## src/rtl/wb_intercon_n.sv

```systemverilog
// Single-master to N-slave Wishbone interconnect with address-field slave decode and one-cycle ack/err.
// Optional ack timeout enabled by defining WB_INTERCON_TIMEOUT_EN.
module wb_intercon_n #(
    parameter int NUM_SLAVES = 4,
    parameter int ADDR_WIDTH = 26,
    parameter int DATA_WIDTH = 32,
    parameter int SEL_LSB    = 16,
    parameter int TIMEOUT    = 255,
    localparam int SW        = (NUM_SLAVES > 1) ? $clog2(NUM_SLAVES) : 1
) (
    input  logic                             clk_i,
    input  logic                             rst_i,
    input  logic [ADDR_WIDTH-1:0]            m_adr_i,
    input  logic [DATA_WIDTH-1:0]            m_dat_i,
    input  logic                             m_we_i,
    input  logic                             m_stb_i,
    input  logic                             m_cyc_i,
    input  logic                             m_tagn_i,
    output logic [DATA_WIDTH-1:0]            m_dat_o,
    output logic                             m_ack_o,
    output logic                             m_err_o,
    output logic                             m_tagn_o,
    output logic [ADDR_WIDTH-1:0]            s_adr_o,
    output logic [DATA_WIDTH-1:0]            s_dat_o,
    output logic                             s_we_o,
    output logic                             s_tagn_o,
    output logic [NUM_SLAVES-1:0]            s_cyc_o,
    output logic [NUM_SLAVES-1:0]            s_stb_o,
    input  logic [NUM_SLAVES*DATA_WIDTH-1:0] s_dat_i,
    input  logic [NUM_SLAVES-1:0]            s_ack_i,
    input  logic [NUM_SLAVES-1:0]            s_tagn_i,
    output logic                             busy_o,
    output logic [SW-1:0]                    sel_o
);

    if (NUM_SLAVES < 1 || NUM_SLAVES > 16) begin : g_bad_num_slaves
        $error("wb_intercon_n: NUM_SLAVES must be 1..16");
    end
    if (TIMEOUT < 1) begin : g_bad_timeout
        $error("wb_intercon_n: TIMEOUT must be >= 1");
    end
    if (SEL_LSB + SW > ADDR_WIDTH) begin : g_bad_sel_field
        $error("wb_intercon_n: slave-select field exceeds address width");
    end

    localparam logic [SW:0] NUM_S = (SW+1)'(NUM_SLAVES);

    typedef enum logic [2:0] {IDLE, ACTIVE, RESP, ERR, RELEASE} state_t;

    state_t                  state;
    state_t                  state_next;
    logic [SW-1:0]           req_idx;
    logic                    req_mapped;
    logic [NUM_SLAVES-1:0]   req_onehot;
    logic [NUM_SLAVES-1:0]   strobe;
    logic                    sel_ack;
    logic                    sel_tagn;
    logic [DATA_WIDTH-1:0]   sel_dat;
    logic                    timed_out;

    assign req_idx    = m_adr_i[SEL_LSB +: SW];
    assign req_mapped = {1'b0, req_idx} < NUM_S;

    // Decode the incoming request and mux back the currently selected slave's response.
    always_comb begin
        req_onehot = '0;
        sel_ack    = 1'b0;
        sel_dat    = '0;
        sel_tagn   = 1'b1;
        for (int i = 0; i < NUM_SLAVES; i++) begin
            req_onehot[i] = (req_idx == SW'(i));
            if (sel_o == SW'(i)) begin
                sel_ack  = s_ack_i[i];
                sel_dat  = s_dat_i[i*DATA_WIDTH +: DATA_WIDTH];
                sel_tagn = s_tagn_i[i];
            end
        end
    end

`ifdef WB_INTERCON_TIMEOUT_EN
    localparam int CW = $clog2(TIMEOUT + 1);

    logic [CW-1:0] to_cnt;

    // The cycle whose increment would reach TIMEOUT is the last one a slave gets to ack.
    assign timed_out = (to_cnt + CW'(1)) == CW'(TIMEOUT);

    always_ff @(posedge clk_i) begin
        if (rst_i) begin
            to_cnt <= '0;
        end else if (state == IDLE && state_next == ACTIVE) begin
            to_cnt <= '0;
        end else if (state == ACTIVE && !sel_ack) begin
            to_cnt <= to_cnt + CW'(1);
        end
    end
`else
    assign timed_out = 1'b0;
`endif

    always_ff @(posedge clk_i) begin
        if (rst_i) begin
            state <= IDLE;
        end else begin
            state <= state_next;
        end
    end

    // Abort beats ack, and ack beats timeout.
    always_comb begin
        state_next = state;
        case (state)
            IDLE: begin
                if (m_cyc_i && m_stb_i) begin
                    state_next = req_mapped ? ACTIVE : ERR;
                end
            end
            ACTIVE: begin
                if (!m_cyc_i) begin
                    state_next = IDLE;
                end else if (sel_ack) begin
                    state_next = RESP;
                end else if (timed_out) begin
                    state_next = ERR;
                end
            end
            RESP:    state_next = RELEASE;
            ERR:     state_next = RELEASE;
            RELEASE: begin
                if (!m_stb_i) begin
                    state_next = IDLE;
                end
            end
            default: state_next = IDLE;
        endcase
    end

    always_ff @(posedge clk_i) begin
        if (rst_i) begin
            strobe   <= '0;
            sel_o    <= '0;
            s_adr_o  <= '0;
            s_dat_o  <= '0;
            s_we_o   <= 1'b0;
            s_tagn_o <= 1'b1;
            m_dat_o  <= '0;
            m_tagn_o <= 1'b1;
        end else begin
            case (state)
                IDLE: begin
                    if (m_cyc_i && m_stb_i) begin
                        s_adr_o  <= m_adr_i;
                        s_dat_o  <= m_dat_i;
                        s_we_o   <= m_we_i;
                        s_tagn_o <= m_tagn_i;
                        sel_o    <= req_idx;
                        if (req_mapped) begin
                            strobe <= req_onehot;
                        end else begin
                            m_dat_o <= '0;
                        end
                    end
                end
                ACTIVE: begin
                    if (state_next != ACTIVE) begin
                        strobe <= '0;
                    end
                    if (state_next == RESP) begin
                        m_dat_o  <= sel_dat;
                        m_tagn_o <= sel_tagn;
                    end else if (state_next == ERR) begin
                        m_dat_o <= '0;
                    end
                end
                default: ;
            endcase
        end
    end

    assign s_cyc_o = strobe;
    assign s_stb_o = strobe;
    assign m_ack_o = (state == RESP);
    assign m_err_o = (state == ERR);
    assign busy_o  = (state != IDLE);

endmodule

```

## config.mk

```make
export PLATFORM = ihp-sg13g2
export DESIGN_NAME = wb_intercon_n
export DESIGN_NICKNAME = d
export VERILOG_FILES = /design/src/rtl/wb_intercon_n.sv
export SDC_FILE = /design/constraint.sdc
export NUM_CORES = 1
export LEC_CHECK = 0
export ABC_CLOCK_PERIOD_IN_PS = 2700
export BUFFER_PORTS_ARGS = -buffer_cell sg13g2_buf_2
export CORE_ASPECT_RATIO = 0.9
export CORE_MARGIN = 20
export CORE_UTILIZATION = 42
export DETAILED_ROUTE_END_ITERATION = 8
export GPL_TIMING_DRIVEN = 0
export PLACE_DENSITY_LB_ADDON = 0.12
export SLEW_MARGIN = 40
export SYNTH_ARGS = -nofsm -noshare
export SYNTH_HDL_FRONTEND = slang
export SYNTH_SLANG_ARGS = --single-unit
```

## constraint.sdc

```tcl
create_clock -name clk_i -period 2.7 [get_ports clk_i]
set_clock_uncertainty 0.2 [all_clocks]
set_input_delay 0.27 -clock clk_i [delete_from_list [all_inputs] [get_ports clk_i]]
set_output_delay 0.27 -clock clk_i [all_outputs]
set_load 0.01 [all_outputs]
```

## Yosys cells after proc, flatten, opt, wreduce, memory -nomap -nowiden

Index checks and enable logic that the tools add are counted.

- ROM bits: 0
- Input bits: 200
- Memories: 0
- Logic and storage cells: 58
- Register bits: 102
- Bits in latches: 0
- RAM bits: 0

- Div/mod/pow operators: 0
- Multiplexer cells: 22
- $mul: 0
- Shifts and indexed selects: 0
- Add/subtract/negate cells: 0
- Bitwise gates (word level): 0
- Reduce and logical (&&, ||, !) cells: 12
- Equality and inequality tests: 15
- $lt $le $gt $ge: 0

Operators by type and width:

| cell | number |
|---|---|
| $mux 32 | 6 |
| $eq 3x2->1 const B | 4 |
| $mux 3 | 4 |
| $pmux 3 s4 | 1 |
| $eq 2x2->1 const B | 4 |
| $mux 1 | 8 |
| $mux 4 | 2 |
| $pmux 4 s2 | 1 |
| $reduce_and 2->1 | 3 |
| $eq 2x1->1 const B | 2 |
| $logic_not 2->1 | 2 |
| $ne 2x2->1 const B | 2 |
| $reduce_bool 2->1 | 2 |
| $eq 3x1->1 const B | 1 |
| $eq 3x3->1 const B | 1 |
| $logic_not 3->1 | 1 |
| $ne 3x1->1 const B | 1 |
| $reduce_and 3->1 | 1 |
| $reduce_bool 3->1 | 1 |
| $reduce_or 2->1 | 1 |
| $logic_and 1x1->1 | 1 |

## Depth between registers and ports, before layout

Gate-level depths: netlist of run 1.

- Depth in word-level cells: 11
- Depth in mapped cells: 7

## Least setup slack after synthesis of run 1

No wires, ideal clock.

- Path type: flip-flop to flip-flop
- From: register s_adr_o[17] (netlist name)
- To: register m_dat_o[10]
- Stages on the path, launching flop included: 8
- Setup time: 0.126 ns
- Arrival time: 0.983 ns
- Data required time: 2.374 ns
- Slack: 1.390 ns
- Cells stage by stage: dfrbpq_1 > buf_16 > mux4_1 > nand4_1 > buf_4 > buf_4 > nand2_1 > a21oi_1

RTL lines:

| item | line | source |
|---|---|---|
| end signal, assigned | 169 | `m_dat_o <= sel_dat;` |
| end, declared | 19 | `output logic [DATA_WIDTH-1:0] m_dat_o,` |

## Final worst setup path of run 1

- From: input m_stb_i
- To: register s_dat_o[17]

- Cells in the longest elaborated chain, start to end: 2

Ends and longest elaborated chain:

| item | line | source |
|---|---|---|
| start, declared | 16 | `input logic m_stb_i,` |
| $logic_and 1x1->1 | 151 | `if (m_cyc_i && m_stb_i) begin` |
| $reduce_and 2->1 (no line) | -- |  |
| end signal, assigned | 153 | `s_dat_o <= m_dat_i;` |
| end, declared | 24 | `output logic [DATA_WIDTH-1:0] s_dat_o,` |

Every way passes these cells.
A chain may end at the register's enable or synchronous reset.

==> results.json, run 1 <==
{
  "rrSetupSlack_ns": 0.98,
  "cts_root_buffer": "buf_8",
  "p_sw_mw": 0.659,
  "avgSynthCellArea_um2": 18.6,
  "clkTransAtPathRegs_ns": 0.03,
  "synth.area.mux_share_pct": 14.0,
  "peakVddDrop_mv": 3.51,
  "fin_nets": 1216,
  "min_path_type": "in -> reg",
  "synth_comb_area_leader": "simple AND/OR/NAND/NOR gates",
  "synth_area_leaders": "dfrbpq_1 53%, nand2_1 15%, mux4_1 14%",
  "post_cts_resized": 0,
  "grt_pass1_wl_mm": 43.9,
  "fp.dieH_um": 181,
  "tapCellCount": 0,
  "vias": 5277,
  "power.leakage_nw": 524,
  "synthSimpleGateAreaFrac_pct": 17.5,
  "yosys_warnings": 1,
  "fp.dieW_um": 197,
  "rows": 36,
  "p_int_mw": 3.21,
  "ys_seq_area_share_pct": 52.8,
  "track_usage_pct": 11.2,
  "grt_pass1_vias": 5572,
  "drv_fanout": 1,
  "fmax_mhz": 562,
  "setup_violations": 0,
  "grt_max_degree": 17,
  "path_depth": 9,
  "critPathKind": "in -> reg",
  "dp_cells": 936,
  "drt_iter0_drc": 187,
  "drtAntennaViolNets": 0,
  "r2r_cells": 8,
  "wl_per_cell_um": 29.5,
  "synthTopCellsByCount": "191 x nand2_1, 100 x dfrbpq_1, 94 x a21oi_1",
  "synthCells": 499,
  "synth_xor_area_share_pct": 0,
  "synthMostInstantiatedCell": "nand2_1",
  "die_area_mm2": 0.0356,
  "cts_tree": "done",
  "crit_family": "buffers and inverters",
  "avgViaCountPerCell": 5.14,
  "stdcell_count": 1026,
  "cts_buffers": 17,
  "violations": "max-fanout violations",
  "cp-endpoint": "s_dat_o[17]",
  "synth-seq-cells": 100,
  "cp-end-kind": "register",
  "drv_slew": 0,
  "nFillCells": 992,
  "slowest_delay_ns": 0.35,
  "path_cells": "dlygate4sd3_1, buf_2, and4_1, buf_4, buf_1, buf_2, buf_1, nand2_1, a21oi_1",
  "netlist_area_mm2": 0.00928,
  "finalHoldViolations": 0,
  "setup_tns_ns": 0,
  "netSwitchingFraction_pct": 17.0,
  "yosys_most_used_dff": "dfrbpq_1",
  "port-buffer-count": 303,
  "ctsLongestPathBuffers": 2,
  "final.min_clock_period_ns": 1.78,
  "power_density_mw_per_mm2": 261,
  "overflow": 0,
  "worstPathArrival_ns": 1.75,
  "place_hpwl_mm": 24.0,
  "status": "complete, but fails checks",
  "cp_slowest_cell": "dlygate4sd3_1",
  "synth-compound-area-share_pct": 9.58,
  "yosys.area.top_type_share_pct": 52.8,
  "seq_power_share_pct": 53.9,
  "drc": 0,
  "clock_latency_ns": 0.30,
  "gp_congestion": 0.630,
  "core_area_mm2": 0.0213,
  "crit_fanout": 8,
  "layout-drive-gt1-share_pct": 33.6,
  "timing.rr.start": "state[1]",
  "clock-sinks": 100,
  "grt_setup_unrepaired": "no",
  "synth_top_area_cell": "dfrbpq_1",
  "cap_viol_max_count": 0,
  "ios": 306,
  "first_pass_iters": 4,
  "total_power_mw": 3.87,
  "clockPowerShare_pct": 35.0,
  "reg2reg_to": "s_dat_o[17]",
  "p_comb_share_pct": 11.2,
  "antenna_found_initial": 0,
  "hold_depth": 2,
  "critPathLaunch": "m_stb_i",
  "cp-start-kind": "input port",
  "routed_wl_mm": 30.3,
  "worst-path-buf-inv": 6,
  "period_share_pct": 65.9,
  "num_antenna_cells": 0,
  "htree_levels": 4,
  "synthDistinctLibCells": 21,
  "relSlewSlack_pct": 83.6,
  "tightest_slew_ns": 0.410,
  "initial_core_util_pct": 43.6,
  "required_ns": 2.67,
  "area_delta_synth_final_pct": 59.6
}
==> kinds of logic (layout without fill, tap and decap cells) <==
group                  after synthesis  after routing
DFF                                100            100
buffers and inverters               52            480
muxes                               34             34
AOI/OAI and AO/OA                   98             98
other                                1            100
and+or+nand+nor                    214            214
==> how the worst min path moves through the flow <==
stage | slack [ns] | startpoint | endpoint
2_1_floorplan | 0.10 | m_dat_o[23] | m_dat_o[23]
3_3_place_gp | 0.09 | s_dat_o[23] | s_dat_o[23]
3_5_place_dp | 0.09 | m_dat_o[0] | m_dat_o[0]
4_1_cts | 0.001 | m_cyc_i | state[0]
5_1_grt | 0.004 | m_cyc_i | state[0]
6_report | 0.01 | m_cyc_i | state[0]
==> state kept, by name, summed over array words and instances (netlist names) <==
register	cells
m_dat_o	32
s_dat_o	32
s_adr_o	26
s_cyc_o	4
state	3
m_tagn_o	1
s_tagn_o	1
s_we_o	1
==> per-stage QoR <==
| step | setup WS, ns | instance area, um2 | hold WS (ns) | utilization, % |
|---|---|---|---|---|
| after floorplan | 1.39 | 10000 | 0.103 | - |
| final | 0.921 | 14800 | 0.0139 | 69.5 |
| after global placement | 1.20 | 12700 | 0.0856 | 59.9 |
| after global routing | 0.851 | 14800 | 0.00363 | 69.5 |
| after detailed placement | 0.979 | 13000 | 0.0878 | 61.0 |
| after CTS | 0.927 | 14800 | 0.00104 | 69.5 |
==> placed cells by master, fill, tap and decap left out, drive strengths merged, types with 4 or more instances in the layout <==
| cell type | netlist | layout |
|---|---|---|
| buf | 49 | 404 |
| tiehi | 1 | 100 |
| nand3 | 5 | 5 |
| nor2 | 8 | 8 |
| dfrbpq | 100 | 100 |
| dlygate4sd3 | 0 | 61 |
| nand2 | 191 | 191 |
| o21ai | 4 | 4 |
| inv | 3 | 15 |
| mux4 | 34 | 34 |
| a21oi | 94 | 94 |
==> power by group through the flow <==
| stage | logic [mW] | clock network (mW) | registers [mW] |
|---|---|---|---|
| after CTS | 0.426 | 1.38 | 2.08 |
| final | 0.433 | 1.35 | 2.08 |
| after floorplan | 0.166 | 0 | 2.11 |
| after detailed placement | 0.369 | 0 | 2.10 |
| after global placement | 0.347 | 0 | 2.10 |
| after global routing | 0.466 | 1.43 | 2.09 |
==> layout make-up <==
cell class	count	area [um2]	share of cell area [%]
Buffer	49	548	3.70
Clock buffer	17	749	5.06
Clock inverter	12	65.3	0.441
Inverter	3	16.3	0.110
Multi-Input combinational cell	346	3810	25.7
Sequential cell	100	4900	33.1
Tie cell	100	726	4.90
Timing Repair Buffer	399	4000	27.0
==> routing by layer <==
metal	part of all wire, %	routed length [um]	GRT usage, %
Metal2	54	16400	28.2
Metal3	44	13300	17.3
Metal4	2.1	631	0.309
Metal5	0	0	0
==> timing repair <==
item	in CTS	in global routing
endpoints found under the hold margin	64	0
setup buffers	0	0
hold buffers	61	0
Power figures use the tool's default switching activity.
==> run 2, diff against run 1 <==
Settings changed: ABC_AREA from default to 1, ABC_CLOCK_PERIOD_IN_PS 2700 to 1600.
Clock period 2.7 ns to 1.6 ns, I/O delays scaled along.
==> results.json, run 2 <==
{
  "finalHoldViolations": 0,
  "overflow": 0,
  "area_delta_synth_final_pct": 54.8,
  "fin_nets": 1488,
  "path_depth": 14,
  "die_area_mm2": 0.0391,
  "peakVddDrop_mv": 17.0,
  "drc": 0,
  "place_hpwl_mm": 25.6,
  "required_ns": 1.58,
  "drv_slew": 0,
  "reg2reg_to": "m_dat_o[20]",
  "crit_fanout": 8,
  "final_area_mm2": 0.0162,
  "track_usage_pct": 10.9,
  "timing.rr.start": "s_adr_o[16]",
  "dp_slack_ns": -0.111,
  "fp.dieH_um": 190,
  "seq_power_share_pct": 52.1,
  "tightest_slew_ns": 0.242,
  "cp-start-kind": "register",
  "drt_iter0_drc": 268,
  "largestRegisters": "m_dat_o (32), s_dat_o (32), s_adr_o (26)",
  "wl_per_cell_um": 25.2,
  "grt_pass1_vias": 6403,
  "final_common_cell": "buf_2",
  "avgSynthCellArea_um2": 13.8,
  "p_comb_share_pct": 14.7,
  "layout-drive-gt1-share_pct": 34.6,
  "critPathKind": "reg -> reg",
  "synth_top_area_cell": "dfrbpq_1",
  "yosys.area.top_type_share_pct": 46.9,
  "most-common-layout-cells": "328 x buf_2, 141 x inv_1, 126 x o21ai_1",
  "clkTransAtPathRegs_ns": 0.03,
  "fmax_mhz": 660,
  "rrSetupSlack_ns": 0.09,
  "power_density_mw_per_mm2": 428,
  "rows": 38,
  "htree_levels": 4,
  "synthSimpleGateAreaFrac_pct": 22.7,
  "tapCellCount": 0,
  "r2r_cells": 14,
  "synth.area.mux_share_pct": 0,
  "netSwitchingFraction_pct": 19.5,
  "netlist_area_mm2": 0.0104,
  "final_core_util_pct": 67.9,
  "grt_setup_unrepaired": "no",
  "whs_ns": 0.00145,
  "avgViaCountPerCell": 4.92,
  "cp-endpoint": "m_dat_o[20]",
  "clockPowerShare_pct": 33.2,
  "core_area_mm2": 0.0238,
  "ios": 306,
  "synth_area_leaders": "dfrbpq_1 47%, o21ai_1 11%, nand2_1 7.4%",
  "antenna_found_initial": 0,
  "crit_family": "buffers and inverters",
  "synth_comb_area_leader": "simple AND/OR/NAND/NOR gates",
  "ctsLongestPathBuffers": 2,
  "cp_slowest_cell": "dfrbpq_2",
  "synthTopCellsByCount": "129 x inv_1, 126 x o21ai_1, 106 x nand2_1",
  "ys_seq_area_share_pct": 46.9,
  "power.leakage_nw": 602,
  "status": "complete, but fails checks",
  "worstPathArrival_ns": 1.49,
  "critPathLaunch": "s_adr_o[16]",
  "worst-path-buf-inv": 6,
  "relSlewSlack_pct": 90.4,
  "final.min_clock_period_ns": 1.51,
  "grt_pass1_wl_mm": 47.5,
  "worst_slack_ns": 0.0855,
  "synthDistinctLibCells": 21,
  "cap_viol_max_count": 0,
  "cp-end-kind": "register",
  "cts_buffers": 17,
  "grt_max_degree": 17,
  "period_share_pct": 94.7,
  "initial_core_util_pct": 43.9,
  "cts_tree": "done",
  "synthMostInstantiatedCell": "inv_1",
  "routed_wl_mm": 32.7,
  "fp.dieW_um": 206,
  "setup_violations": 0,
  "slowest_delay_ns": 0.21,
  "synth-compound-area-share_pct": 16.3,
  "num_antenna_cells": 0,
  "violations": "max-fanout violations",
  "yosys_warnings": 1,
  "drtAntennaViolNets": 0,
  "place_area_mm2": 0.0142,
  "min_path_type": "in -> reg",
  "gp_congestion": 0.597,
  "p_int_mw": 5.57,
  "port-buffer-count": 304,
  "cts_root_buffer": "buf_8",
  "synth_xor_area_share_pct": 0,
  "p_sw_mw": 1.35,
  "vias": 6382,
  "path_cells": "buf_8, nor2_2, buf_8, nand2_2, nand2_2, nor2_2, nand2_2, buf_8, nand2_2, inv_8, buf_16, buf_4, nor2_2, nor2_2",
  "first_pass_iters": 4,
  "synthCells": 757,
  "synth-seq-cells": 100,
  "drv_fanout": 1,
  "clock-sinks": 100,
  "clock_latency_ns": 0.30,
  "yosys_most_used_dff": "dfrbpq_1"
}
run 2: worst min-delay path by stage:
stage,startpoint,cells past startpoint,end,slack (ns)
6_report,s_tagn_i[3],5,m_tagn_o,0.001
5_1_grt,s_dat_i[39],7,m_dat_o[7],0.02
4_1_cts,s_tagn_i[3],5,m_tagn_o,0.002
3_5_place_dp,s_dat_o[6],2,s_dat_o[6],0.08
3_3_place_gp,s_dat_o[6],2,s_dat_o[6],0.08
2_1_floorplan,m_tagn_i,2,s_tagn_o,0.07
run 2: layout make-up:
cell class | count | area, um2
Buffer | 57 | 713
Clock buffer | 17 | 749
Clock inverter | 12 | 65.3
Fill cell | 1206 | 7630
Inverter | 134 | 749
Multi-Input combinational cell | 465 | 4090
Sequential cell | 100 | 4900
Tie cell | 100 | 726
Timing Repair Buffer | 413 | 4170
run 2: power by group through the flow:
stage               Combinational (mW)  Sequential, mW  Clock, mW
floorplan                        0.436            3.65          0
global placement                 0.859            3.63          0
detailed placement               0.898            3.63          0
CTS                               1.00            3.60       2.33
global route                      1.12            3.61       2.42
finish                            1.02            3.61       2.30
run 2: tightest hold or removal path: cells and delay by family:
family	cells	cell delay [ns]
AO/OA/AOI/OAI	1	0.09
buffers and inverters	1	0.06
AND/OR/NAND/NOR	3	0.15
run 2: per-layer routing:
| metal | track usage, % | vias up | routed length (um) |
|---|---|---|---|
| Metal1 | - | 3410 | - |
| Metal2 | 28.0 | 2827 | 17500 |
| Metal3 | 16.8 | 143 | 14100 |
| Metal4 | 0.125 | 2 | 1010 |
| Metal5 | 0 | - | 3 |
run 2: cells by family after synthesis:
group | Yosys count
and+or+nand+nor | 277
buffers and inverters | 191
AOI/OAI and AO/OA | 188
DFF | 100
other | 1
run 2: stage by stage:
step                      std cells  setup TNS (ns)  power (mW)
final                          1298               0        6.92
after global routing           1298               0        7.15
after CTS                      1296               0        6.93
after global placement         1160               0        4.49
after detailed placement       1204           -2.09        4.53
after floorplan                 856               0        4.09
run 2: what timing repair did:
item	4_1_cts	5_1_grt
hold buffers	63	0
pin swaps	0	2
endpoints found under the setup margin	42	68
endpoints found under the hold margin	67	0
setup buffers	0	2
resized for setup	7	8
==> run 3, diff against run 2 <==
Settings changed: PLACE_DENSITY_LB_ADDON 0.12 to 0.1.
==> results.json, run 3 (synthesis gave the netlist of run 2 again) <==
{
  "clkTransAtPathRegs_ns": 0.03,
  "worstPathArrival_ns": 1.49,
  "clock-sinks": 100,
  "grt_pass1_wl_mm": 48.0,
  "power.leakage_nw": 596,
  "total_power_mw": 6.93,
  "p_comb_share_pct": 14.7,
  "violations": "max-fanout violations",
  "final_area_mm2": 0.0162,
  "cp-end-kind": "register",
  "fp.dieW_um": 206,
  "final.min_clock_period_ns": 1.50,
  "first_pass_iters": 4,
  "netSwitchingFraction_pct": 19.5,
  "p_sw_mw": 1.35,
  "cts_root_buffer": "buf_8",
  "dp_slack_ns": -0.101,
  "hold_depth": 6,
  "gp_congestion": 0.586,
  "ios": 306,
  "tightest_slew_ns": 0.227,
  "area_delta_synth_final_pct": 54.9,
  "htree_levels": 4,
  "status": "complete, but fails checks",
  "crit_fanout": 8,
  "timing.rr.start": "s_adr_o[17]",
  "antenna_found_initial": 0,
  "relSlewSlack_pct": 90.9,
  "setup_violations": 0,
  "fin_nets": 1490,
  "rows": 38,
  "p_int_mw": 5.57,
  "peakVddDrop_mv": 6.85,
  "die_area_mm2": 0.0391,
  "tapCellCount": 0,
  "initial_core_util_pct": 43.9,
  "cp-start-kind": "register",
  "routed_wl_mm": 32.8,
  "metal2_length_mm": 17.8,
  "cts_buffers": 17,
  "place_area_mm2": 0.0142,
  "min_path_type": "in -> reg",
  "final_common_cell": "buf_2",
  "fp.dieH_um": 190,
  "grt_max_degree": 17,
  "drv_slew": 0,
  "fmax_mhz": 666,
  "grt_pass1_vias": 6517,
  "wl_per_cell_um": 25.2,
  "rrSetupSlack_ns": 0.1,
  "critPathKind": "reg -> reg",
  "required_ns": 1.58,
  "avgViaCountPerCell": 4.93,
  "drc": 0,
  "cts_tree": "done",
  "min_to": "m_tagn_o",
  "reg2reg_to": "m_dat_o[17]",
  "finalHoldViolations": 0,
  "port-buffer-count": 304,
  "num_antenna_cells": 0,
  "metal3WireLength_mm": 14.0,
  "worst_slack_ns": 0.0982,
  "clockPowerShare_pct": 33.2,
  "final_core_util_pct": 68.0,
  "r2r_cells": 14,
  "overflow": 0,
  "power_density_mw_per_mm2": 428,
  "drtAntennaViolNets": 0,
  "grt_setup_unrepaired": "no",
  "layout-drive-gt1-share_pct": 34.9,
  "cap_viol_max_count": 0,
  "period_share_pct": 93.9,
  "most-common-layout-cells": "336 x buf_2, 141 x inv_1, 126 x o21ai_1",
  "clock_latency_ns": 0.30,
  "wl_metal4_um": 975,
  "largestRegisters": "m_dat_o (32), s_dat_o (32), s_adr_o (26)",
  "core_area_mm2": 0.0238,
  "ctsLongestPathBuffers": 2,
  "drt_iter0_drc": 323,
  "setup_tns_ns": 0,
  "track_usage_pct": 11.1,
  "vias": 6414,
  "holdCritStartpoint": "s_tagn_i[2]",
  "place_hpwl_mm": 25.8,
  "drv_fanout": 1,
  "seq_power_share_pct": 52.0
}
==> run 3: cell count changes in the layout (fill, tap and decap cells not counted) <==
cell | before | now
buf_2 | 328 | 336
buf_1 | 56 | 51
buf_4 | 15 | 14
buf_8 | 6 | 5
dfrbpq_1 | 98 | 99
dfrbpq_2 | 2 | 1
dlygate4sd3_1 | 63 | 64
==> run 3: layer usage <==
metal   part of all wire [%]  track usage (%)
Metal2                    54             28.5
Metal3                    43             17.0
Metal4                   3.0            0.159
Metal5                     0                0
==> run 3: power groups by stage <==
stage / registers, mW / logic, mW / clock network [mW]
after floorplan: 3.65 / 0.436 / 0
after global placement: 3.63 / 0.860 / 0
after detailed placement: 3.63 / 0.900 / 0
after CTS: 3.60 / 1.00 / 2.32
after global routing: 3.61 / 1.13 / 2.42
final: 3.60 / 1.02 / 2.30
==> run 3: critical path, cell delays in order, from the launching register on <==
cell and delay (ns):
dfrbpq_1 0.22, buf_8 0.11, nor2_2 0.04, buf_8 0.08, nand2_2 0.03, nand2_2 0.05, nor2_2 0.10, nand2_2 0.07
buf_8 0.09, nand2_2 0.07, inv_8 0.05, buf_16 0.08, buf_4 0.11, nor2_2 0.07, nor2_2 0.04
==> run 3: how the worst max path moves through the flow <==
stage                 from     endpoint  slack [ns]  depth (start not counted)
6_report       s_adr_o[17]  m_dat_o[17]         0.1                         14
5_1_grt        s_adr_o[16]  m_dat_o[30]       0.002                         10
4_1_cts        s_adr_o[16]  m_dat_o[28]       0.002                         14
3_5_place_dp   s_adr_o[16]  m_dat_o[17]       -0.10                         14
3_3_place_gp   s_adr_o[16]  m_dat_o[18]        0.16                         13
2_1_floorplan  s_adr_o[16]  m_dat_o[10]        0.30                         13
==> run 3: cell type report <==
class / count / area [um2]
tie: 100 / 726
inverter: 134 / 749
timing repair buffer: 415 / 4180
fill: 1232 / 7610
buffer: 57 / 713
clock inverter: 12 / 65.3
multi-input combinational: 465 / 4090
sequential: 100 / 4900
clock buffer: 17 / 749
==> run 3: through the flow <==
stage / instances / hold WS, ns
6_report: 1300 / 0.0148
2_1_floorplan: 856 / 0.0707
3_5_place_dp: 1204 / 0.0772
5_1_grt: 1300 / 0.0316
4_1_cts: 1297 / 0.00278
3_3_place_gp: 1160 / 0.0754
==> run 3: repair_timing <==
| item | in CTS | in global routing |
|---|---|---|
| setup buffers | 0 | 3 |
| gates resized for setup | 5 | 15 |
| cloned | 0 | 0 |
| endpoints found under the hold margin | 67 | 0 |
| setup endpoints to repair | 40 | 72 |
| hold buffers | 64 | 0 |
| pin swaps | 0 | 2 |
